`config.mk`:
```
export PLATFORM = asap7
export DESIGN_NAME = rom_text_sequencer_flat
export DESIGN_NICKNAME = d
export VERILOG_FILES = /design/src/rtl/rom_text_sequencer_pkg.sv /design/src/rtl/rom_text_sequencer_if.sv /design/src/rtl/rom_text_sequencer_lcd_byte_writer.sv /design/src/rtl/rom_text_sequencer.sv /design/src/flat_wrapper.sv
export SDC_FILE = /design/constraint.sdc
export NUM_CORES = 1
export LEC_CHECK = 0
export BUFFER_PORTS_ARGS = -buffer_cell BUFx2_ASAP7_75t_R
export CELL_PAD_IN_SITES_DETAIL_PLACEMENT = 1
export CELL_PAD_IN_SITES_GLOBAL_PLACEMENT = 1
export CORE_ASPECT_RATIO = 0.75
export CORE_MARGIN = 2
export CORE_UTILIZATION = 47
export CORNER = TC
export CTS_CLUSTER_DIAMETER = 50
export DETAILED_ROUTE_END_ITERATION = 12
export PLACE_DENSITY = 0.81
export SLEW_MARGIN = 20
export SYNTH_ARGS = -nofsm -noshare
export SYNTH_HDL_FRONTEND = slang
export SYNTH_SLANG_ARGS = --single-unit
```
`constraint.sdc`:
```
# times in ps, capacitances in fF
create_clock -name clk -period 380 [get_ports clk]
set_clock_uncertainty 15 [all_clocks]
set_input_delay 38 -clock clk [delete_from_list [all_inputs] [get_ports clk]]
set_output_delay 38 -clock clk [all_outputs]
set_load 2 [all_outputs]
```
`src/rtl/rom_text_sequencer_pkg.sv`:
```
// Shared types and LCD constants for the ROM-to-LCD text sequencer.
package text_seq_pkg;

  typedef enum logic [2:0] {
    IDLE,
    SETUP,
    PULSE,
    GAP,
    DONE
  } state_t;

  localparam logic [7:0] LCD_CMD_CLEAR = 8'h01;
  localparam logic       LCD_RS_CMD    = 1'b0;
  localparam logic       LCD_RS_DATA   = 1'b1;

  function automatic int max2(input int a, input int b);
    return (a > b) ? a : b;
  endfunction

endpackage

```
`src/rtl/rom_text_sequencer_if.sv`:
```
// Bundles the ROM address/data bus, LCD pins and start/busy/done control.
interface rom_text_sequencer_if #(
  parameter int ADDR_W = 4
) ();

  logic              start;
  logic [ADDR_W-1:0] rom_addr;
  logic [7:0]        rom_data;
  logic              lcd_rs;
  logic              lcd_e;
  logic [7:0]        lcd_db;
  logic              busy;
  logic              done;

  modport master (
    input  start, rom_data,
    output rom_addr, lcd_rs, lcd_e, lcd_db, busy, done
  );

  modport slave (
    output start, rom_data,
    input  rom_addr, lcd_rs, lcd_e, lcd_db, busy, done
  );

endinterface

```
`src/rtl/rom_text_sequencer_lcd_byte_writer.sv`:
```
// One LCD byte transfer: SETUP (latch bus), PULSE (lcd_e high), GAP (settle), ack on GAP exit.
module lcd_byte_writer
  import text_seq_pkg::*;
#(
  parameter int EN_HIGH_CYC = 16,
  parameter int SETTLE_CYC  = 2000
) (
  input  logic       clk,
  input  logic       rst_n,
  input  logic       i_req,
  input  logic       i_rs_in,
  input  logic [7:0] i_db_in,
  output logic       o_lcd_e,
  output logic       o_lcd_rs,
  output logic [7:0] o_lcd_db,
  output logic       o_ack
);

  localparam int CNT_W = $clog2(max2(EN_HIGH_CYC, SETTLE_CYC)) + 1;

  state_t             r_state, w_state_next;
  logic [CNT_W-1:0]   r_cnt, w_cnt_next;
  logic [7:0]         r_db;
  logic               r_rs;

  always_ff @(posedge clk or negedge rst_n) begin
    if (!rst_n) begin
      r_state <= IDLE;
      r_cnt   <= '0;
      r_db    <= '0;
      r_rs    <= 1'b0;
    end else begin
      r_state <= w_state_next;
      r_cnt   <= w_cnt_next;
      // rom_data is only valid once rom_addr has settled, i.e. during SETUP
      if (r_state == SETUP) begin
        r_db <= i_db_in;
        r_rs <= i_rs_in;
      end
    end
  end

  always_comb begin
    w_state_next = r_state;
    w_cnt_next   = (r_cnt == '0) ? '0 : r_cnt - CNT_W'(1);
    o_ack        = 1'b0;
    case (r_state)
      IDLE: begin
        if (i_req) begin
          w_state_next = SETUP;
          w_cnt_next   = '0;
        end
      end
      SETUP: begin
        w_state_next = PULSE;
        w_cnt_next   = CNT_W'(EN_HIGH_CYC - 1);
      end
      PULSE: begin
        if (r_cnt == '0) begin
          w_state_next = GAP;
          w_cnt_next   = CNT_W'(SETTLE_CYC - 1);
        end
      end
      GAP: begin
        if (r_cnt == '0) begin
          o_ack        = 1'b1;
          w_state_next = i_req ? SETUP : IDLE;
          w_cnt_next   = '0;
        end
      end
      default: w_state_next = IDLE;
    endcase
  end

  assign o_lcd_e  = (r_state == PULSE);
  assign o_lcd_rs = r_rs;
  assign o_lcd_db = r_db;

endmodule

```
`src/rtl/rom_text_sequencer.sv`:
```
// Clears the LCD then writes MSG_LEN ROM characters; TEXT_SEQ_LOOP_EN makes it repeat forever.
module rom_text_sequencer
  import text_seq_pkg::*;
#(
  parameter int MSG_LEN     = 12,
  parameter int ADDR_W      = 4,
  parameter int EN_HIGH_CYC = 16,
  parameter int SETTLE_CYC  = 2000
) (
  input logic                 clk,
  input logic                 rst_n,
  rom_text_sequencer_if.master bus
);

  localparam int IDX_W = $clog2(MSG_LEN + 1);

  // SETUP here stands for the whole byte loop; the fine phase lives in the writer
  state_t             r_state, w_state_next;
  logic [IDX_W-1:0]   r_idx, w_idx_next;
  logic [ADDR_W-1:0]  r_rom_addr, w_rom_addr_next;
  logic               w_req;
  logic               w_ack;
  logic               w_last;
  logic               w_rs_in;
  logic [7:0]         w_db_in;

  assign w_last = (r_idx == IDX_W'(MSG_LEN));

  always_ff @(posedge clk or negedge rst_n) begin
    if (!rst_n) begin
      r_state    <= IDLE;
      r_idx      <= '0;
      r_rom_addr <= '0;
    end else begin
      r_state    <= w_state_next;
      r_idx      <= w_idx_next;
      r_rom_addr <= w_rom_addr_next;
    end
  end

  always_comb begin
    w_state_next    = r_state;
    w_idx_next      = r_idx;
    w_rom_addr_next = r_rom_addr;
    w_req           = 1'b0;
    case (r_state)
      IDLE, DONE: begin
        if (bus.start) begin
          w_state_next    = SETUP;
          w_idx_next      = '0;
          w_rom_addr_next = '0;
          w_req           = 1'b1;
        end
      end
      SETUP: begin
        if (w_ack) begin
          if (w_last) begin
`ifdef TEXT_SEQ_LOOP_EN
            w_idx_next      = '0;
            w_rom_addr_next = '0;
            w_req           = 1'b1;
`else
            w_state_next    = DONE;
`endif
          end else begin
            // index k+1 writes character k, so the address trails the index by one
            w_idx_next      = r_idx + IDX_W'(1);
            w_rom_addr_next = ADDR_W'(r_idx);
            w_req           = 1'b1;
          end
        end
      end
      default: w_state_next = IDLE;
    endcase
  end

  assign w_rs_in = (r_idx == '0) ? LCD_RS_CMD    : LCD_RS_DATA;
  assign w_db_in = (r_idx == '0) ? LCD_CMD_CLEAR : bus.rom_data;

  lcd_byte_writer #(
    .EN_HIGH_CYC (EN_HIGH_CYC),
    .SETTLE_CYC  (SETTLE_CYC)
  ) u_writer (
    .clk      (clk),
    .rst_n    (rst_n),
    .i_req    (w_req),
    .i_rs_in  (w_rs_in),
    .i_db_in  (w_db_in),
    .o_lcd_e  (bus.lcd_e),
    .o_lcd_rs (bus.lcd_rs),
    .o_lcd_db (bus.lcd_db),
    .o_ack    (w_ack)
  );

  assign bus.rom_addr = r_rom_addr;
  assign bus.busy     = (r_state == SETUP);
  assign bus.done     = (r_state == DONE);

endmodule

```
`src/flat_wrapper.sv`:
```
// flat-port wrapper written by rule: the top's interface ports become plain ports
module rom_text_sequencer_flat import text_seq_pkg::*;
#(
  parameter int MSG_LEN     = 12,
  parameter int ADDR_W      = 4,
  parameter int EN_HIGH_CYC = 16,
  parameter int SETTLE_CYC  = 2000
)
  (clk, rst_n, bus_start, bus_rom_data, bus_rom_addr, bus_lcd_rs, bus_lcd_e, bus_lcd_db, bus_busy, bus_done);
  rom_text_sequencer_if #(.ADDR_W(ADDR_W)) bus_i ();
  input logic clk;
  input logic rst_n;
  input wire logic [$bits(bus_i.start)-1:0] bus_start;
  input wire logic [$bits(bus_i.rom_data)-1:0] bus_rom_data;
  output wire logic [$bits(bus_i.rom_addr)-1:0] bus_rom_addr;
  output wire logic [$bits(bus_i.lcd_rs)-1:0] bus_lcd_rs;
  output wire logic [$bits(bus_i.lcd_e)-1:0] bus_lcd_e;
  output wire logic [$bits(bus_i.lcd_db)-1:0] bus_lcd_db;
  output wire logic [$bits(bus_i.busy)-1:0] bus_busy;
  output wire logic [$bits(bus_i.done)-1:0] bus_done;
  assign bus_i.start = bus_start;
  assign bus_i.rom_data = bus_rom_data;
  assign bus_rom_addr = bus_i.rom_addr;
  assign bus_lcd_rs = bus_i.lcd_rs;
  assign bus_lcd_e = bus_i.lcd_e;
  assign bus_lcd_db = bus_i.lcd_db;
  assign bus_busy = bus_i.busy;
  assign bus_done = bus_i.done;
  rom_text_sequencer #(.MSG_LEN(MSG_LEN), .ADDR_W(ADDR_W), .EN_HIGH_CYC(EN_HIGH_CYC), .SETTLE_CYC(SETTLE_CYC)) u_core (.clk(clk), .rst_n(rst_n), .bus(bus_i));
endmodule
```
==> results.toml, run 1 <==
[pwr]
ir_worst_vdd_uv = 3060
swShare_pct = 31.4
pwr-share-seq_pct = 46.9
pwr-share-comb_pct = 18.7
p_clk_share_pct = 34.3
power_leakage_nw = 22.6
power.density_nw_per_um2 = 6700
netSwitchingPower_uw = 65.4
p_int_uw = 143
fin_total_pwr_uw = 208

[sta]
setup_viol = 0
worstMarginPinSlew_ps = 163
fmax_mhz = 3180
slew_headroom_pct = 49.2
period_needed_ps = 315
holdWs_ps = 2.50
rsz0062_at_grt = "no"
finalCritPeriodShare_pct = 82.8
final_hold_viol_count = 0
slew_violations = 0
setup_tns_ps = 0

[drt]
drt-total-wl_um = 550
firstDrtPassIters = 4
drcViolationCount = 0
avgRoutedWirePerCell_um = 1.99
final_antenna_net_count = 0
via_count = 1754
routed_via_density = 6.33
drtIter0Drc = 38

[worst_setup_path]
r2r_slack_ps = 65
path_class = "reg2reg"
crit_arrival_ps = 335
cp-start-kind = "flip-flop"
crit_required_ps = 401
crit_fanout = 7
endpoint_kind = "flip-flop"

[place]
hpwl_um = 401
gp_congestion = 0.570
port_buffers = 26
dp_cells = 255

[worst_hold_path]
holdCritPathClass = "in2async"

[clocking]
cts_hold_buf = 10
root_buffer = "BUFx2"
cts_buffers = 5
cts_resized = 0
clockBufferDepth = 2
post-cts-setup-buffers = 0
cts.sinks = 33
clock_latency_ps = 52
cts_tree = "built"
htreeDepth = 2
cts.reportedPaths.clkPinSlew_ps = 31

[die]
start_util_pct = 50.3
die_h_um = 10.3
io_pins = 27
die_area_um2 = 128
row_count = 22
dieWidth_um = 12.4
coreArea_um2 = 49.4

[global_routing]
grt_pass1_wl_um = 859
grt_pass1_vias = 1651
grt_use_total_pct = 5.25
grt_max_degree = 34
gr-total-overflow = 0

[yosys]
synth_top_flop_cell = "DFFASRHQNx1"
synth_top_cell_area_share_pct = 50.3
synthSimpleGateAreaFrac_pct = 21.3
synth_xor_area_share_pct = 4.52
synth_top_cells_by_area = "DFFASRHQNx1, XNOR2x2, AO22x1"
syn_area_um2 = 24.9
synthCells = 156
yosysWarnings = 1
postSynth.asyncResetShare_pct = 100
syn_avg_cell_area_um2 = 0.159
synth_comb_area_leader = "simple AND/OR/NAND/NOR gates"
synth_compound_area_share_pct = 19.0
ys_types = 30
synth_area_leader_cell = "DFFASRHQNx1"
ys_seq_area_share_pct = 50.3
yosys_register_bits = 33
synthAdderAreaFrac_pct = 0

[finish]
diodes = 0
final_cell_count_no_fill = 277
fill_cells = 366
final_layout_size_suffix_gt1_share_pct = 35.2
syn2layout_area_growth_pct = 25.0
final_common_cell = "BUFx2"
layout_common_cells = "BUFx2, DFFASRHQNx1, TIEHIx1, INVx1, AND2x2"
nets = 243
fin_util_pct = 62.9

[outcome]
status = "finished, final reports clean"

[run]
cap_violations = 0
## worst max-delay path, stage by stage, from the launching register on
cell and delay [ps]:
DFFASRHQNx1 86, AND4x1 47, AND5x2 60, AO31x2 38, AND4x1 33, AO21x2 17
## worst paths after layout
check,from,endpoint,cells after the start
min in group clk,bus_rom_data[1],u_core.u_writer.o_lcd_db[1]$_DFFE_PN0P_,3
max,u_core.u_writer.r_cnt[0]$_DFF_PN0_,u_core.r_idx[1]$_DFFE_PN0P_,5
max in group asynchronous,rst_n,u_core.u_writer.o_lcd_db[6]$_DFFE_PN0P_,2
min reg2reg,u_core.u_writer.o_lcd_db[0]$_DFFE_PN0P_,u_core.u_writer.o_lcd_db[0]$_DFFE_PN0P_,1
max reg2reg,u_core.u_writer.r_cnt[0]$_DFF_PN0_,u_core.r_idx[1]$_DFFE_PN0P_,5
min,rst_n,u_core.u_writer.r_cnt[0]$_DFF_PN0_,2
## cells in the mapped netlist, types with 2 or more instances
cell type,instances
AND4x1,5
AO22x1,8
AND5x2,2
OA21x2,5
INVx1,21
AND2x2,11
BUFx2,2
NAND3x1,2
AOI21x1,4
NAND2x1,7
XNOR2x2,7
DFFASRHQNx1,33
AO32x1,2
NOR2x1,5
OA211x2,3
OR3x1,7
AO21x1,9
AND3x1,6
OAI21x1,6
## metrics by stage
step / area [µm²] / setup slack (ps)
2_1_floorplan: 26.3 / 86.6
3_3_place_gp: 29.2 / 79.0
3_5_place_dp: 29.2 / 72.4
4_1_cts: 30.8 / 65.3
5_1_grt: 31.1 / 59.2
6_report: 31.1 / 65.5
## layer usage
metal | up-vias | wire length (µm) | share of wire (%) | GRT usage [%]
M5 | 0 | 17 | 3.1 | 1.73
M7 | - | 0 | 0 | 0
M4 | 20 | 47 | 8.5 | 2.33
M6 | 0 | 0 | 0 | 0
M1 | 656 | - | - | -
M3 | 94 | 277 | 50 | 9.81
M2 | 984 | 207 | 38 | 11.9
## sequential cells by signal, indices dropped and copies added, names as in the netlist
| signal | cells |
|---|---|
| u_core.u_writer.r_cnt | 12 |
| u_core.u_writer.o_lcd_db | 8 |
| u_core.bus.rom_addr | 4 |
| u_core.r_idx | 4 |
| u_core.r_state | 2 |
| u_core.u_writer.r_state | 2 |
| u_core.u_writer.o_lcd_rs | 1 |
## power by group through the flow
stage	sequential (mW)	combinational (mW)	clock, mW
3_5_place_dp	0.100	0.0365	0
4_1_cts	0.0976	0.0383	0.0725
6_report	0.0977	0.0390	0.0715
3_3_place_gp	0.100	0.0357	0
5_1_grt	0.0982	0.0412	0.0756
2_1_floorplan	0.0948	0.0333	0
## cells by family after synthesis
logic type / after synthesis
buffers and inverters: 24
AO/OA/AOI/OAI: 41
other: 1
flip-flops: 33
XOR/XNOR: 7
AND/OR/NAND/NOR: 50
## layout make-up
type / count / area [µm²] / share of cell area [%]
clock buffer: 8 / 0.846 / 2.72
inverter: 21 / 0.919 / 2.96
multi-input combinational: 98 / 11.2 / 35.9
sequential: 33 / 12.5 / 40.3
tap: 44 / 1.28 / 4.13
tie: 33 / 1.44 / 4.65
timing repair buffer: 40 / 2.92 / 9.39
No activity file was read; power rests on OpenSTA's default activity.
==> inputs of run 2 (changes only) <==
==> constraint.sdc (replaced) <==
# times in ps, capacitances in fF
create_clock -name clk -period 290 [get_ports clk]
set_clock_uncertainty 15 [all_clocks]
set_input_delay 29 -clock clk [delete_from_list [all_inputs] [get_ports clk]]
set_output_delay 29 -clock clk [all_outputs]
set_load 2 [all_outputs]
==> results.toml, run 2 (synthesis results as in run 1) <==
[die]
start_util_pct = 50.3
io_pins = 27
die_area_um2 = 128
dieWidth_um = 12.4
coreArea_um2 = 49.4
row_count = 22
die_h_um = 10.3

[sta]
slew_headroom_pct = 63.8
slew_violations = 0
worstMarginPinSlew_ps = 116
fmax_mhz = 3510
finalCritPeriodShare_pct = 98.2
rsz0062_at_grt = "no"
final_hold_viol_count = 0
setup_tns_ps = 0
period_needed_ps = 285
setup_viol = 0

[run]
cap_violations = 0

[worst_setup_path]
cp-start-kind = "flip-flop"
crit_fanout = 7
crit_required_ps = 310
rr_startpoint = "u_core.u_writer.r_cnt[2]$_DFF_PN0_"
endpoint_kind = "flip-flop"
r2r_slack_ps = 5
r2r_end = "u_core.r_idx[1]$_DFFE_PN0P_"
reg2reg_depth = 5
path_class = "reg2reg"
crit_arrival_ps = 305

[drt]
drtIter0Drc = 80
final_antenna_net_count = 0
via_count = 1949
drcViolationCount = 0
drt-total-wl_um = 607
avgRoutedWirePerCell_um = 1.99
firstDrtPassIters = 3
routed_via_density = 6.39

[finish]
final_layout_size_suffix_gt1_share_pct = 42.9
top_register = "u_core.u_writer.r_cnt"
final_common_cell = "BUFx2"
nets = 271
diodes = 0
stdcell_area_um2 = 33.6
syn2layout_area_growth_pct = 35.0
largest_register_ffs = 12
layout_common_cells = "BUFx2, DFFASRHQNx1, TIEHIx1, INVx1, BUFx3"

[clocking]
clock_latency_ps = 53
cts_buffers = 5
cts.reportedPaths.clkPinSlew_ps = 34
clockBufferDepth = 2
cts_tree = "built"
root_buffer = "BUFx2"
cts.sinks = 33
htreeDepth = 2

[global_routing]
grt_use_total_pct = 5.80
grt_pass1_vias = 1874
gr-total-overflow = 0
grt_pass1_wl_um = 960
grt_max_degree = 26

[outcome]
status = "finished, final reports clean"

[worst_hold_path]
holdCritPathClass = "in2async"

[place]
placed_area_um2 = 30.7
gp_congestion = 0.608
hpwl_um = 424
port_buffers = 26

[pwr]
power.density_nw_per_um2 = 8680
power_leakage_nw = 27.2
ir_worst_vdd_uv = 3920
run 2: report_power, final:
group          internal [mW]  total [mW]  switching (mW)  leakage, nW
registers              0.114       0.119         0.00491         5.93
clock network         0.0549       0.102          0.0468         1.13
logic                 0.0314      0.0708          0.0394         20.2
run 2: critical path, stage by stage, from the launching register on:
cell and delay (ps):
DFFASRHQNx1 72, AND4x1 44, AND5x2 53, AO31x2 32
AND4x1 32, AO21x2 17
run 2: final cells by class:
class,instances,area [µm²]
Clock buffer,8,0.919
Fill cell,396,15.8
Inverter,21,0.919
Multi-Input combinational cell,98,11.2
Sequential cell,33,12.5
Tap cell,44,1.28
Tie cell,33,1.44
Timing Repair Buffer,68,5.26
run 2: worst max path at each step:
stage / start / to / slack [ps] / cells past startpoint
5_1_grt: u_core.u_writer.r_cnt[3]$_DFF_PN0_ / u_core.r_idx[1]$_DFFE_PN0P_ / 0.6 / 5
3_3_place_gp: u_core.u_writer.r_cnt[2]$_DFF_PN0_ / u_core.bus.rom_addr[3]$_DFFE_PN0P_ / 14 / 5
6_report: u_core.u_writer.r_cnt[2]$_DFF_PN0_ / u_core.r_idx[1]$_DFFE_PN0P_ / 5 / 5
4_1_cts: u_core.u_writer.r_cnt[2]$_DFF_PN0_ / u_core.r_idx[1]$_DFFE_PN0P_ / 2 / 5
3_5_place_dp: u_core.u_writer.r_cnt[2]$_DFF_PN0_ / u_core.u_writer.r_state[0]$_DFFE_PN0P_ / 6 / 5
2_1_floorplan: u_core.u_writer.r_cnt[0]$_DFF_PN0_ / u_core.u_writer.r_state[0]$_DFFE_PN0P_ / 2 / 5
run 2: routing by layer:
metal,up-vias,track usage [%],wire (µm)
M4,16,2.11,58
M1,712,-,-
M6,0,0,0
M2,1098,12.7,229
M5,0,1.19,13
M7,-,0,0
M3,123,12.1,305
run 2: repair_timing:
| item | 4_1_cts | 5_1_grt |
|---|---|---|
| setup endpoints to repair | 0 | 11 |
| setup buffers | 0 | 4 |
| endpoints found under the hold margin | 42 | 0 |
| resized for setup | 0 | 2 |
| hold buffers | 21 | 0 |
run 2: through the flow:
stage          power, mW  std cells  util (%)  hold WS, ps  worst slack, ps
2_1_floorplan      0.168        188         -        -7.16             2.38
3_3_place_gp       0.186        272      62.1         37.5             13.6
3_5_place_dp       0.188        272      62.1         37.7             6.19
4_1_cts            0.291        301      67.1         5.35             2.18
5_1_grt            0.299        305      67.9         7.30            0.572
6_report           0.291        305      67.9         6.05             5.19
==> inputs of run 3 (changes only) <==
--- a/config.mk
+++ b/config.mk
@@ -14,7 +14,9 @@
 export CORNER = TC
 export CTS_CLUSTER_DIAMETER = 50
 export DETAILED_ROUTE_END_ITERATION = 12
+export HOLD_SLACK_MARGIN = 12.0
 export PLACE_DENSITY = 0.81
+export SETUP_SLACK_MARGIN = 50.0
 export SLEW_MARGIN = 20
 export SYNTH_ARGS = -nofsm -noshare
 export SYNTH_HDL_FRONTEND = slang
==> constraint.sdc (replaced) <==
# times in ps, capacitances in fF
create_clock -name clk -period 290 [get_ports clk]
set_clock_uncertainty 15 [all_clocks]
set_input_delay 29 -clock clk [delete_from_list [all_inputs] [get_ports clk]]
set_output_delay 29 -clock clk [all_outputs]
set_load 10 [all_outputs]
==> results.toml, run 3 (synthesis results as in run 1) <==
[worst_setup_path]
crit_required_ps = 310
r2r_slack_ps = 7
reg2reg_depth = 6
r2r_end = "u_core.u_writer.r_state[0]$_DFFE_PN0P_"
cp-start-kind = "flip-flop"
crit_arrival_ps = 303
rr_startpoint = "u_core.u_writer.r_cnt[3]$_DFF_PN0_"
endpoint_kind = "flip-flop"
path_class = "reg2reg"
crit_fanout = 4

[clocking]
clock_latency_ps = 54
root_buffer = "BUFx2"
cts_buffers = 5
cts.sinks = 33
cts.reportedPaths.clkPinSlew_ps = 33
cts_tree = "built"
clockBufferDepth = 2
htreeDepth = 2

[drt]
wl_m2_um = 281
routed_via_density = 6.74
drt-total-wl_um = 894
final_antenna_net_count = 0
firstDrtPassIters = 3
top_layer_used = "M5"
dr_wl_m3_um = 496
routed-wl-m4_um = 95
drcViolationCount = 0
via_count = 2232
avgRoutedWirePerCell_um = 2.70
drtIter0Drc = 81

[sta]
setup_tns_ps = 0
setup_viol = 0
slew_violations = 0
fmax_mhz = 3530
final_hold_viol_count = 0
period_needed_ps = 283
worstMarginPinSlew_ps = 146
finalCritPeriodShare_pct = 97.7
slew_headroom_pct = 54.3
rsz0062_at_grt = "yes"

[finish]
final_layout_size_suffix_gt1_share_pct = 51.9
largest_register_ffs = 12
fill_cells = 391
final_cell_count_no_fill = 331
top_register = "u_core.u_writer.r_cnt"
nets = 297
final_common_cell = "BUFx2"
diodes = 0
syn2layout_area_growth_pct = 48.7
layout_common_cells = "BUFx2, BUFx3, DFFASRHQNx1, TIEHIx1, INVx1"

[global_routing]
gr-total-overflow = 0
grt_pass1_wl_mm = 1.14
grt_pass1_vias = 2008
grt_max_degree = 34
grt_use_total_pct = 7.15

[worst_hold_path]
holdCritPathClass = "in2async"

[die]
start_util_pct = 50.3
die_h_um = 10.3
coreArea_um2 = 49.4
row_count = 22
io_pins = 27
dieWidth_um = 12.4
die_area_um2 = 128

[pwr]
ir_worst_vdd_uv = 4330
power_leakage_nw = 34.7
power.density_nw_per_um2 = 8080

[place]
dp_cells = 272
gp_congestion = 0.532
hpwl_um = 406
port_buffers = 26

[outcome]
status = "finished, final reports clean"

[run]
cap_violations = 0
[run 3: cell types whose count changed in the layout (fill, tap and decap cells not counted), moves of 3 or more]
cell,delta
BUFx12f,+3
INVx1,-3
BUFx6f,+5
BUFx3,+13
BUFx2,+6
[run 3: worst max path at each step]
stage                                                  start                                     end  slack (ps)  cells past startpoint
final                     u_core.u_writer.r_cnt[3]$_DFF_PN0_  u_core.u_writer.r_state[0]$_DFFE_PN0P_           7                      6
after global placement    u_core.u_writer.r_cnt[2]$_DFF_PN0_      u_core.bus.rom_addr[3]$_DFFE_PN0P_          12                      5
after detailed placement  u_core.u_writer.r_cnt[2]$_DFF_PN0_      u_core.bus.rom_addr[3]$_DFFE_PN0P_           6                      5
after floorplan           u_core.u_writer.r_cnt[0]$_DFF_PN0_             u_core.r_idx[1]$_DFFE_PN0P_           5                      5
after global routing      u_core.u_writer.r_cnt[2]$_DFF_PN0_  u_core.u_writer.r_state[0]$_DFFE_PN0P_           6                      6
after CTS                 u_core.u_writer.r_cnt[1]$_DFF_PN0_     u_core.u_writer.r_cnt[10]$_DFF_PN0_          14                      5
[run 3: critical path, stage by stage, from the launching register on]
cell and delay (ps):
DFFASRHQNx1 66, BUFx3 23, AND5x2 45, AND5x2 42, NAND2x2 17, AO32x1 38, AOI21x1 16
[run 3: cell type report]
type,count,area [µm²],area share [%]
repair buffers,94,8.28,22.4
multi-input cells,98,11.8,31.9
inverters,21,0.977,2.64
clock inverters,1,0.0729,0.197
tie cells,33,1.44,3.91
clock buffers,7,0.612,1.66
flip-flops and latches,33,12.5,33.8
well taps,44,1.28,3.47
[run 3: where the power goes]
part | leakage [nW] | switching, mW | internal (mW)
sequential | 5.93 | 0.00580 | 0.114
combinational | 28.0 | 0.0578 | 0.0388
clock | 0.725 | 0.0483 | 0.0337
total | 34.7 | 0.112 | 0.187
[run 3: metal layers]
metal,vias to the layer above,global-route usage (%)
M3,188,15.1
M5,0,1.73
M7,-,0
M1,763,-
M2,1260,14.8
M4,21,3.03
M6,0,0
[run 3: what timing repair did]
action / 4_1_cts / 5_1_grt
setup buffers: 14 / 8
setup endpoints to repair: 27 / 36
resized for setup: 26 / 7
endpoints found under the hold margin: 43 / 1
pin swaps: 14 / 10
hold buffers: 28 / 1
[run 3: through the flow]
stage	total power [mW]	hold slack [ps]	utilization [%]	cell area, µm²	setup WS (ps)
2_1_floorplan	0.181	-7.16	-	26.3	4.85
3_3_place_gp	0.198	37.5	62.1	30.7	12.4
3_5_place_dp	0.200	37.8	62.1	30.7	6.42
4_1_cts	0.288	12.7	72.6	35.9	14.3
5_1_grt	0.306	16.1	74.8	37.0	5.86
6_report	0.298	15.8	74.8	37.0	6.73
